<file path="src/rtl/snn_pkg.sv">
// snn_pkg: shared SNN widths, weight/current types, current clamp limits and syn_accum FSM states
package snn_pkg;
  localparam int SNN_WIDTH = 32;
  localparam int SNN_W_WIDTH = 8;
  typedef logic signed [SNN_W_WIDTH-1:0] weight_t;
  typedef logic signed [SNN_WIDTH-1:0] current_t;
  localparam current_t CURRENT_MAX = {1'b0, {(SNN_WIDTH-1){1'b1}}};
  localparam current_t CURRENT_MIN = {1'b1, {(SNN_WIDTH-1){1'b0}}};
  typedef enum logic [2:0] {IDLE, FETCH, DRAIN, EMIT, FIN} syn_state_e;
endpackage

</file>
<file path="src/rtl/sat_add.sv">
// sat_add: combinational signed saturating adder; ports a, b in, sum out, all WIDTH bits
module sat_add #(
  parameter int WIDTH = 32
) (
  input  logic signed [WIDTH-1:0] a,
  input  logic signed [WIDTH-1:0] b,
  output logic signed [WIDTH-1:0] sum
);
  logic signed [WIDTH-1:0] raw;
  logic ovf;
  assign raw = a + b;
  assign ovf = (a[WIDTH-1] == b[WIDTH-1]) && (raw[WIDTH-1] != a[WIDTH-1]);
  assign sum = ovf ? {a[WIDTH-1], {(WIDTH-1){~a[WIDTH-1]}}} : raw;
endmodule

</file>
<file path="src/rtl/syn_accum.sv">
// syn_accum: per-timestep synaptic weight accumulation; ports clk, rst(async low), start/spk_vec in, w_addr/w_rd_en/w_data BRAM, out_valid/out_ready/out_idx/out_current stream, busy/done status
module syn_accum
  import snn_pkg::*;
#(
  parameter int N_PRE = 64,
  parameter int N_POST = 32,
  parameter int WIDTH = SNN_WIDTH,
  parameter int W_WIDTH = SNN_W_WIDTH,
  localparam int AW = $clog2(N_PRE*N_POST),
  localparam int IW = $clog2(N_POST),
  localparam int PW = $clog2(N_PRE)
) (
  input  logic                    clk,
  input  logic                    rst,
  input  logic                    start,
  input  logic [N_PRE-1:0]        spk_vec,
  output logic [AW-1:0]           w_addr,
  output logic                    w_rd_en,
  input  logic signed [W_WIDTH-1:0] w_data,
  output logic                    out_valid,
  input  logic                    out_ready,
  output logic [IW-1:0]           out_idx,
  output logic signed [WIDTH-1:0] out_current,
  output logic                    busy,
  output logic                    done
);
  syn_state_e state, nxt;
  logic [N_PRE-1:0] spk_latch;
  logic [PW-1:0] pre;
  logic [IW-1:0] post;
  logic signed [WIDTH-1:0] acc, acc_sum;
  logic rd_q, last_pre, last_post;
  assign last_pre = pre == PW'(N_PRE-1);
  assign last_post = post == IW'(N_POST-1);
  assign w_addr = state == FETCH ? AW'(post) * AW'(N_PRE) + AW'(pre) : '0;
  assign busy = state inside {FETCH, DRAIN, EMIT};
  assign out_idx = post;
  assign out_current = acc;
  sat_add #(.WIDTH(WIDTH)) u_sat (
    .a(acc),
    .b({{(WIDTH-W_WIDTH){w_data[W_WIDTH-1]}}, w_data}),
    .sum(acc_sum)
  );
  always_comb begin
    nxt = state;
    w_rd_en = 1'b0;
    out_valid = 1'b0;
    done = 1'b0;
    case (state)
      IDLE: nxt = start ? FETCH : IDLE;
      FETCH: begin
        w_rd_en = spk_latch[pre];
        nxt = last_pre ? DRAIN : FETCH;
      end
      DRAIN: nxt = EMIT;
      EMIT: begin
        out_valid = 1'b1;
        nxt = out_ready ? (last_post ? FIN : FETCH) : EMIT;
      end
      FIN: begin
        done = 1'b1;
        nxt = IDLE;
      end
      default: nxt = IDLE;
    endcase
  end
  always_ff @(posedge clk or negedge rst) begin
    if (!rst) begin
      state <= IDLE;
      spk_latch <= '0;
      pre <= '0;
      post <= '0;
      acc <= '0;
      rd_q <= 1'b0;
    end else begin
      state <= nxt;
      rd_q <= w_rd_en;
      if (state == IDLE && start) begin
        spk_latch <= spk_vec;
        pre <= '0;
        post <= '0;
        acc <= '0;
      end
      if (state == FETCH) pre <= last_pre ? '0 : pre + 1'b1;
      // rd_q marks the cycle the BRAM word requested last cycle is on w_data
      if (rd_q) acc <= acc_sum;
      if (state == EMIT && out_ready) begin
        post <= last_post ? post : post + 1'b1;
        acc <= last_post ? acc : '0;
      end
    end
  end
endmodule
</file>
<file path="config.mk">
export PLATFORM = ihp-sg13g2
export DESIGN_NAME = syn_accum
export DESIGN_NICKNAME = d
export VERILOG_FILES = /design/src/rtl/snn_pkg.sv /design/src/rtl/sat_add.sv /design/src/rtl/syn_accum.sv
export SDC_FILE = /design/constraint.sdc
export NUM_CORES = 1
export LEC_CHECK = 0
export ABC_AREA = 1
export BUFFER_PORTS_ARGS = -buffer_cell sg13g2_buf_1
export CAP_MARGIN = 20
export CORE_MARGIN = 25
export CORE_UTILIZATION = 30
export CTS_BUF_LIST = sg13g2_buf_8
export CTS_CLUSTER_SIZE = 4
export DETAILED_ROUTE_END_ITERATION = 12
export GPL_ROUTABILITY_DRIVEN = 0
export SETUP_SLACK_MARGIN = 0.3
export SYNTH_ARGS = -nofsm -noshare
export SYNTH_HDL_FRONTEND = slang
export SYNTH_SLANG_ARGS = --single-unit
</file>
<file path="constraint.sdc">
create_clock -name clk -period 2.2 [get_ports clk]
set_clock_uncertainty 0.15 [all_clocks]
set_input_delay 0.11 -clock clk [delete_from_list [all_inputs] [get_ports clk]]
set_output_delay 0.11 -clock clk [all_outputs]
set_load 0.02 [all_outputs]
</file>
## Word level (Yosys, flattened, before mapping)

Index checks and enable logic that the tools add are counted.

- Muxes and demuxes: 22
- Add/sub/neg operators: 4
- $lt $le $gt $ge: 1
- Bitwise operators: 1
- Reductions and logical operators: 11
- Equality and inequality tests: 10

Operators with widths:

| operator | number |
|---|---|
| $mux W32 | 5 |
| $add A32 B8 Y32 | 1 |
| $mux W6 | 3 |
| $mux W5 | 3 |
| $pmux W3 S4 | 1 |
| $add A11 B6 Y11 | 1 |
| $mux W11 | 1 |
| $lt A6 B7 Y1 const B | 1 |
| $add A6 B1 Y6 const B | 1 |
| $bmux W1 S6 | 1 |
| $eq A3 B2 Y1 const B | 2 |
| $eq A6 B6 Y1 const B | 1 |
| $mux W3 | 2 |
| $reduce_bool A3 Y1 | 2 |
| $add A5 B1 Y5 const B | 1 |
| $eq A5 B5 Y1 const B | 1 |
| $mux W1 | 5 |
| $reduce_and A2 Y1 | 2 |
| $reduce_bool A2 Y1 | 2 |
| $eq A3 B1 Y1 const B | 1 |
| $eq A3 B3 Y1 const B | 1 |
| $logic_and A1 B1 Y1 | 3 |
| $logic_not A3 Y1 | 1 |
| $ne A3 B3 Y1 const B | 1 |
| 6 further kinds | 6 |

- Output and inout port bits: 52
- Register bits: 111
- Input bits: 76
- Word-level logic and storage cells: 56

## Longest topological paths before layout

Gate-level depths: netlist of run 1.

- Word-level depth: 6
- Depth in mapped cells: 26
- Mapped depth without buffers: 26

## By module

From an unflattened synthesis of run 1, not the netlist that was laid out.

- Cell total of the unflattened synthesis: 911
- Area, all modules: 12856.8 um^2

By module, submodules not included:

| module | sequential area each (um^2) | cells each | area each (um^2) | instances |
|---|---|---|---|---|
| syn_accum | 5437.8 | 556 | 9743.3 | 1 |
| sat_add | 0.0 | 355 | 3113.5 | 1 |

## Worst setup path before layout of run 1

Ideal clock, no wire load.

- Path kind: reg-to-reg
- From: register acc[1] (netlist: out_current[1])
- To: register acc[24] (netlist: out_current[24])
- Cell stages (with the launch flop): 26
- Data required time: 1.923 ns
- Data arrival time: 1.836 ns
- Library setup time: 0.127 ns
- Slack: 0.087 ns
- Buffers on the path: 2
- Clock period less this slack: 2.113 ns
- Path through: dfrbpq_1 xor2_1 nand2_2 nand2_2 nand3_1 a21oi_2 nand4_1 nand2_2 nand2_2 nand2_2 nand3_1 nand2_2 nand2_2 nand2_2 nand2_2 nand2_2 nand2_2 nand2_2 nand2_2 nand3_1 nand2_2 inv_4 buf_16 buf_16 nand2_2 o21ai_1

- Longest elaborated chain between the ends: 6

RTL lines:

| item | line | source |
|---|---|---|
| start: declaration | syn_accum.sv:31 | `logic signed [WIDTH-1:0] acc, acc_sum;` |
| start signal: assignment | syn_accum.sv:86 | `if (rd_q) acc <= acc_sum;` |
| start signal: assignment | syn_accum.sv:89 | `acc <= last_post ? acc : '0;` |
| $add A32 B8 Y32 * | sat_add.sv:11 | `assign raw = a + b;` |
| $ne A1 B1 Y1 | sat_add.sv:12 | `assign ovf = (a[WIDTH-1] == b[WIDTH-1]) && (raw[WIDTH-1] != a[WIDTH-1]);` |
| $logic_and A1 B1 Y1 | sat_add.sv:12 |  |
| $mux W32 * | sat_add.sv:13 | `assign sum = ovf ? {a[WIDTH-1], {(WIDTH-1){~a[WIDTH-1]}}} : raw;` |
| $mux W32 * | syn_accum.sv:86 |  |
| $mux W32 * | syn_accum.sv:87 | `if (state == EMIT && out_ready) begin` |

Mark *: on every way between the ends. The rest lies on a longest branch, timed or not. The select of a mux whose other input is x is not followed.
A chain may end at the register's enable or synchronous reset.

## Worst setup path after layout of run 1

- From: register acc[1] (netlist: out_current[1])
- To: register acc[1] (netlist: out_current[1])

The elaborated chain is that of the path after synthesis.

==> results of run 1 <==
## worst min path at each step
stage                                  to                      start  slack (ns)  depth (start not counted)
4_1_cts         spk_latch[18]$_DFFE_PN0P_                        rst        0.04                          1
5_1_grt         spk_latch[18]$_DFFE_PN0P_                        rst        0.05                          1
6_report        spk_latch[18]$_DFFE_PN0P_                        rst        0.08                          1
2_1_floorplan  out_current[0]$_DFFE_PN0P_                        rst        0.06                          0
3_5_place_dp    spk_latch[58]$_DFFE_PN0P_  spk_latch[58]$_DFFE_PN0P_        0.14                          2
3_3_place_gp    spk_latch[11]$_DFFE_PN0P_  spk_latch[11]$_DFFE_PN0P_        0.14                          2
## registers in the layout, indices dropped and copies added (netlist names)
signal       count
state            3
out_current     32
out_idx          5
pre              6
rd_q             1
spk_latch       64
## cells in the mapped netlist, types with 2 or more instances
library cell  instances
dfrbpq_1            111
inv_1                88
nand2_1              79
o21ai_1              74
nor2_1               71
a21oi_1              58
nand3_1              51
mux2_1               50
nand2_2              35
xor2_1               28
buf_1                23
xnor2_1              23
nand2b_1             20
nor2b_1              14
a22oi_1               9
nor3_1                9
buf_8                 6
nand4_1               5
a221oi_1              4
buf_2                 3
buf_16                2
nand2b_2              2
nand3b_1              2
nor2_2                2
or2_1                 2
## through the flow
step                      TNS (ns)  total power, mW  setup WS, ns  area [um2]
final                       -10.02            10.44       -0.4784       16100
after global routing        -15.12            11.10       -0.5921       16100
after CTS                        0            10.09      0.004195       15740
after detailed placement  -0.07106            8.370      -0.02648       13180
after global placement           0            8.322       0.01520       13180
after floorplan                  0            7.258        0.1302       11960
## routing by layer
metal   wire, um  GRT usage  vias to the layer above
Metal5         0          0                        -
Metal1         -          -                     3431
Metal4      1403   0.003141                        2
Metal2     16030     0.1565                     2969
Metal3     12910    0.09867                      206
## worst max-delay path, delay by kind of cell (launching register included)
kind	cells	cell delay, ns
flops	1	0.21
simple gates	3	0.21
buf+inv	25	1.81
xor+xnor	1	0.17
## power groups by stage
stage	Sequential, mW	Combinational [mW]	Clock [mW]
5_1_grt	4.65	5.23	1.22
3_5_place_dp	4.60	3.77	0
3_3_place_gp	4.59	3.73	0
2_1_floorplan	4.59	2.67	0
4_1_cts	4.57	4.37	1.15
6_report	4.56	4.77	1.12
## what timing repair did
action                     4_1_cts  5_1_grt
setup endpoints to repair       33       33
setup buffers                  109       15
hold endpoints to repair        65        0
gates resized for setup         31       49
pin swaps                       19       13
hold buffers                    65        0
## kinds of logic (layout without fill, tap and decap cells)
| group | after synthesis | after routing | share of synthesized area |
|---|---|---|---|
| and+or+nand+nor | 295 | 295 | 0.2102 |
| buffers and inverters | 125 | 524 | 0.07906 |
| muxes | 50 | 50 | 0.07616 |
| xor gates and xnor gates | 51 | 51 | 0.06215 |
| DFF | 111 | 111 | 0.4565 |
| AOI/OAI and AO/OA | 147 | 147 | 0.1159 |
## area by class of cell
type                       count  area, um2  share of cell area
sequential                   111       5443              0.3380
clock buffer                  17      401.0             0.02490
inverter                      91      528.0             0.03279
timing repair buffer         401       3986              0.2475
clock inverter                15      81.65            0.005070
multi-input combinational    543       5663              0.3517
==> flow_metrics.env, run 1 <==
export IMPL_drtIter0Drc=309
export IMPL_core_area_mm2=0.03906
export IMPL_fin_ws_ns=-0.4784
export IMPL_rsz0062_at_grt="true"
export IMPL_violations="fanout limit, setup timing"
export IMPL_fin_nets=1241
export IMPL_worst_setup_path_start_kind="register"
export IMPL_ff2ff_path_depth=29
export IMPL_tightestPinTransition_ns=0.2985
export IMPL_via_per_inst=5.610
export IMPL_grt_max_degree=17
export IMPL_min_period_ns=2.678
export IMPL_synth_top_area_frac=0.4565
export IMPL_cts_tree="built"
export IMPL_clockBufferDepth=2
export IMPL_worstPathRequired_ns=2.16
export IMPL_rows=52
export IMPL_grt_use_total=0.06301
export IMPL_cellPowerDensity_mw_per_mm2=648.4
export IMPL_drc_errors=0
export IMPL_num_io_pins=128
export IMPL_power_internal_mw=6.884
export IMPL_slowest_delay_ns=0.21
export IMPL_status="finished, violations left"
export IMPL_reg2reg_slack_ns=-0.48
export IMPL_die_y_um=249.3
export IMPL_antenna_left=0
export IMPL_total_leakage_power_nw=1544
export IMPL_cts_root_buf="buf_8"
export IMPL_taps=0
export IMPL_fillers=2390
export IMPL_placed_cells=957
export IMPL_synth_area_leaders="dfrbpq_1 (46%), mux2_1 (7.6%), o21ai_1 (5.6%), nand2_1 (4.8%), a21oi_1 (4.4%)"
export IMPL_ys_seq_area_frac=0.4565
export IMPL_diodes=0
export IMPL_htree_levels=4
export IMPL_critPathArrivalTime_ns=2.64
export IMPL_critical_path_class="reg -> reg"
export IMPL_crit_slowest_cell="dfrbpq_2"
export IMPL_clkSlewWorstSetupHoldPaths_ns=0.04
export IMPL_cts_buffers=17
export IMPL_worstReg2RegStart="out_current[1]$_DFFE_PN0P_"
export IMPL_drive_gt1_frac=0.1231
export IMPL_first_global_vias=6546
export IMPL_slew_violations=0
export IMPL_avgRoutedWirePerCell_um=25.76
export IMPL_final_setup_viol_count=32
export IMPL_critPathCaptureType="register"
export IMPL_clock_sinks=111
export IMPL_yosysTopAreaCell="dfrbpq_1"
export IMPL_synthesis_instances=779
export IMPL_synth_area_per_cell_um2=15.29
export IMPL_ys_types=33
export IMPL_vias=6608
export IMPL_synth_flop_cell="dfrbpq_1"
export IMPL_final_common_cell="buf_1"
export IMPL_totalWireLength_um=30340
export IMPL_syn_num_nets=855
export IMPL_pwr_share_clk=0.107
export IMPL_peakVddDrop_uv=14590
export IMPL_seqPwrFrac=0.436
export IMPL_clock_latency_ns=0.23
export IMPL_mostFrequentLayoutCells="buf_1 (287), dfrbpq_1 (108), inv_1 (100), o21ai_1 (74), nand2_1 (69)"
export IMPL_yosys_warnings=1
export IMPL_worstSetupStartpoint="out_current[1]$_DFFE_PN0P_"
export IMPL_dieArea_mm2=0.06213
export IMPL_port_buffer_count=127
export IMPL_combPwrFrac=0.457
export IMPL_initial_core_util=0.3050
export IMPL_layoutNonFillerInstCount=1178
export IMPL_period_share=1.217
export IMPL_hp_class="in -> async"
export IMPL_rr_endpoint="out_current[1]$_DFFE_PN0P_"
export IMPL_crit_path_frequent_cell="buf_1"
export IMPL_post_route_util=0.4123
export IMPL_endpoint="out_current[1]$_DFFE_PN0P_"
export IMPL_hold_viol=0
export IMPL_area_growth_pct=35.19
export IMPL_gr_total_overflow=0
export IMPL_die_x_um=249.3
export IMPL_swShare=0.3406
export IMPL_grt_pass1_wl_um=45070
export IMPL_switching_power_mw=3.556
export IMPL_netlist_area_mm2=0.01191
export IMPL_antenna_found_initial=0
export IMPL_first_pass_iters=4
export IMPL_timing_hold_ws_ns=0.07982
export IMPL_cap_violations=0
export IMPL_fanout_violations=1
export IMPL_fmax_mhz=373.4
export IMPL_ys_ff_latch=111
export IMPL_maxSlewHeadroom=0.8810
export IMPL_crit_fanout=3
export IMPL_place_hpwl_um=21120
No activity file was read; power rests on OpenSTA's default activity.
==> run 2: changes to the inputs <==
--- a/config.mk
+++ b/config.mk
@@ -5,7 +5,6 @@
 export SDC_FILE = /design/constraint.sdc
 export NUM_CORES = 1
 export LEC_CHECK = 0
-export ABC_AREA = 1
 export BUFFER_PORTS_ARGS = -buffer_cell sg13g2_buf_1
 export CAP_MARGIN = 20
 export CORE_MARGIN = 25
==> run 2 against run 1 <==
Effect of this change: the run ends with fanout limit unresolved; largest power group is now registers; critical endpoint is now out_current[17]$_DFFE_PN0P_; clock-buffer cell count unchanged; critical path depth down 18; first-iteration DRC count up 1.3%; sequential power down 2%.
==> flow_metrics.env, run 2 <==
export IMPL_ys_seq_area_frac=0.4469
export IMPL_regArea_mm2=0.005458
export IMPL_largest_register="spk_latch"
export IMPL_critical_path_class="reg -> reg"
export IMPL_antenna_found_initial=0
export IMPL_first_pass_iters=4
export IMPL_grt_use_total=0.05930
export IMPL_grt_max_degree=17
export IMPL_fmax_mhz=522.6
export IMPL_port_buffer_count=127
export IMPL_clock_latency_ns=0.23
export IMPL_yosys_warnings=1
export IMPL_wl_metal2_um=15760
export IMPL_htree_levels=4
export IMPL_status="finished, violations left"
export IMPL_die_y_um=251.4
export IMPL_period_share=0.8698
export IMPL_fillers=2446
export IMPL_yosysMostFrequentCell="dfrbpq_1"
export IMPL_tightestPinTransition_ns=0.3450
export IMPL_vias=5931
export IMPL_area_growth_pct=23.68
export IMPL_maxSlewHeadroom=0.8624
export IMPL_synth_flop_cell="dfrbpq_1"
export IMPL_grt_pass1_wl_um=43110
export IMPL_violations="fanout limit"
export IMPL_swShare=0.2946
export IMPL_die_x_um=251.4
export IMPL_synthesis_instances=675
export IMPL_final_common_cell="buf_1"
export IMPL_worstPathRequired_ns=2.16
export IMPL_min_period_ns=1.914
export IMPL_dieArea_mm2=0.06320
export IMPL_final_setup_viol_count=0
export IMPL_synth_area_leaders="dfrbpq_1 (45%), mux2_1 (11%), mux4_1 (6.3%), o21ai_1 (3.7%), nand2_1 (2.8%)"
export IMPL_ys_ff_latch=111
export IMPL_syn_num_nets=751
export IMPL_critPathArrivalTime_ns=1.88
export IMPL_cellPowerDensity_mw_per_mm2=603.2
export IMPL_cts_buffers=17
export IMPL_cap_violations=0
export IMPL_diodes=0
export IMPL_synth_top_area_frac=0.4469
export IMPL_gr_total_overflow=0
export IMPL_wl_metal4_um=520
export IMPL_netlist_area_mm2=0.01217
export IMPL_core_area_mm2=0.03944
export IMPL_clockBufferDepth=2
export IMPL_synth_area_per_cell_um2=18.03
export IMPL_synth_common_cells="dfrbpq_1 (111), mux2_1 (75), o21ai_1 (49), nand2_1 (47), nor2_1 (40)"
export IMPL_hold_viol=0
export IMPL_cts_root_buf="buf_8"
export IMPL_critPathCaptureType="register"
export IMPL_drc_errors=0
export IMPL_antenna_left=0
export IMPL_rsz0062_at_grt="true"
export IMPL_hp_class="in -> reg"
export IMPL_clkSlewWorstSetupHoldPaths_ns=0.04
export IMPL_fanout_violations=1
export IMPL_combPwrFrac=0.394
export IMPL_avgRoutedWirePerCell_um=31.13
export IMPL_via_per_inst=6.310
export IMPL_num_io_pins=128
export IMPL_peakVddDrop_uv=9416
export IMPL_total_leakage_power_nw=1621
export IMPL_mostFrequentLayoutCells="buf_1 (205), dfrbpq_1 (100), mux2_1 (75), dlygate4sd3_1 (65), o21ai_1 (49)"
export IMPL_taps=0
export IMPL_power_internal_mw=6.403
export IMPL_switching_power_mw=2.674
export IMPL_timing_hold_ws_ns=0.01680
export IMPL_clock_sinks=111
export IMPL_routed_wl_metal3_um=12980
export IMPL_crit_fanout=3
export IMPL_multi_input_area_mm2=0.006047
export IMPL_slew_violations=0
export IMPL_fin_nets=1017
export IMPL_drtIter0Drc=313
export IMPL_largest_reg_flops=64
export IMPL_yosysTopAreaCell="dfrbpq_1"
export IMPL_setup_tns_ns=0
export IMPL_pwr_share_clk=0.116
export IMPL_cts_tree="built"
export IMPL_worst_setup_path_start_kind="register"
export IMPL_drive_gt1_frac=0.1021
export IMPL_ys_types=39
export IMPL_totalWireLength_um=29260
export IMPL_initial_core_util=0.3086
export IMPL_place_hpwl_um=21440
export IMPL_reg2reg_slack_ns=0.29
export IMPL_rows=52
export IMPL_seqPwrFrac=0.490
export IMPL_first_global_vias=6007
[run 2: power groups by stage]
stage | Combinational (mW) | Sequential, mW | Clock, mW
2_1_floorplan | 2.52 | 4.35 | 0
3_3_place_gp | 3.24 | 4.45 | 0
3_5_place_dp | 3.25 | 4.47 | 0
4_1_cts | 3.38 | 4.45 | 1.08
5_1_grt | 3.87 | 4.54 | 1.14
6_report | 3.58 | 4.45 | 1.05
[run 2: through the flow]
| step | instance area [um2] | util | worst slack (ns) | power, mW | cells |
|---|---|---|---|---|---|
| final | 15050 | 0.3816 | 0.2864 | 9.079 | 940 |
| after global routing | 15050 | 0.3816 | 0.1598 | 9.553 | 940 |
| after CTS | 14690 | 0.3724 | 0.2870 | 8.907 | 917 |
| after detailed placement | 13120 | 0.3326 | 0.1213 | 7.712 | 826 |
| after global placement | 13120 | 0.3326 | 0.1907 | 7.687 | 826 |
| after floorplan | 12170 | - | 0.3464 | 6.875 | 675 |
[run 2: path summary, 6_finish.rpt]
path / from / endpoint / cells after the start
worst max-delay path: out_current[0]$_DFFE_PN0P_ / out_current[17]$_DFFE_PN0P_ / 11
worst min-delay path: start / state[0]$_DFF_PN0_ / 3
worst max register to register: out_current[0]$_DFFE_PN0P_ / out_current[17]$_DFFE_PN0P_ / 11
worst min register to register: out_idx[3]$_DFFE_PN0P_ / out_idx[3]$_DFFE_PN0P_ / 2
max in group asynchronous: rst / out_current[25]$_DFFE_PN0P_ / 3
min in group asynchronous: rst / spk_latch[8]$_DFFE_PN0P_ / 1
[run 2: metal layers]
metal   up-vias  GRT usage  share of wire
Metal5        -          0              0
Metal4        0  0.0008270          0.018
Metal3      102    0.09574           0.44
Metal2     2794     0.1458           0.54
Metal1     3035          -              -
[run 2: kinds of logic (layout without fill, tap and decap cells)]
family,after synthesis,in the layout,synth area share
and+or+nand+nor,256,256,0.1967
DFF,111,111,0.4469
buffers and inverters,77,342,0.06024
xor gates and xnor gates,15,15,0.01789
AOI/OAI and AO/OA,118,118,0.09896
muxes,98,98,0.1794
[run 2: final cells by class]
class / instances / share of cell area
inverters: 18 / 0.006631
flip-flops and latches: 111 / 0.3626
repair buffers: 306 / 0.2019
clock inverters: 1 / 0.0003617
clock buffers: 17 / 0.02664
multi-input cells: 487 / 0.4018
[run 2: worst max-delay path, cell delays in order, from the launching register on]
cell,delay (ns)
dfrbpq_2,0.20
nand2_2,0.07
o21ai_1,0.13
a221oi_1,0.11
buf_2,0.11
a21o_2,0.14
a221oi_1,0.23
buf_2,0.16
and3_2,0.16
mux2_1,0.11
mux2_1,0.18
nand2_2,0.03
[run 2: what timing repair did]
| action | in CTS | in global routing |
|---|---|---|
| gates cloned | 0 | 0 |
| resized for setup | 14 | 46 |
| setup buffers | 8 | 23 |
| hold endpoints to repair | 65 | 0 |
| hold buffers | 65 | 0 |
| pin swaps | 4 | 33 |
| endpoints found under the setup margin | 32 | 62 |
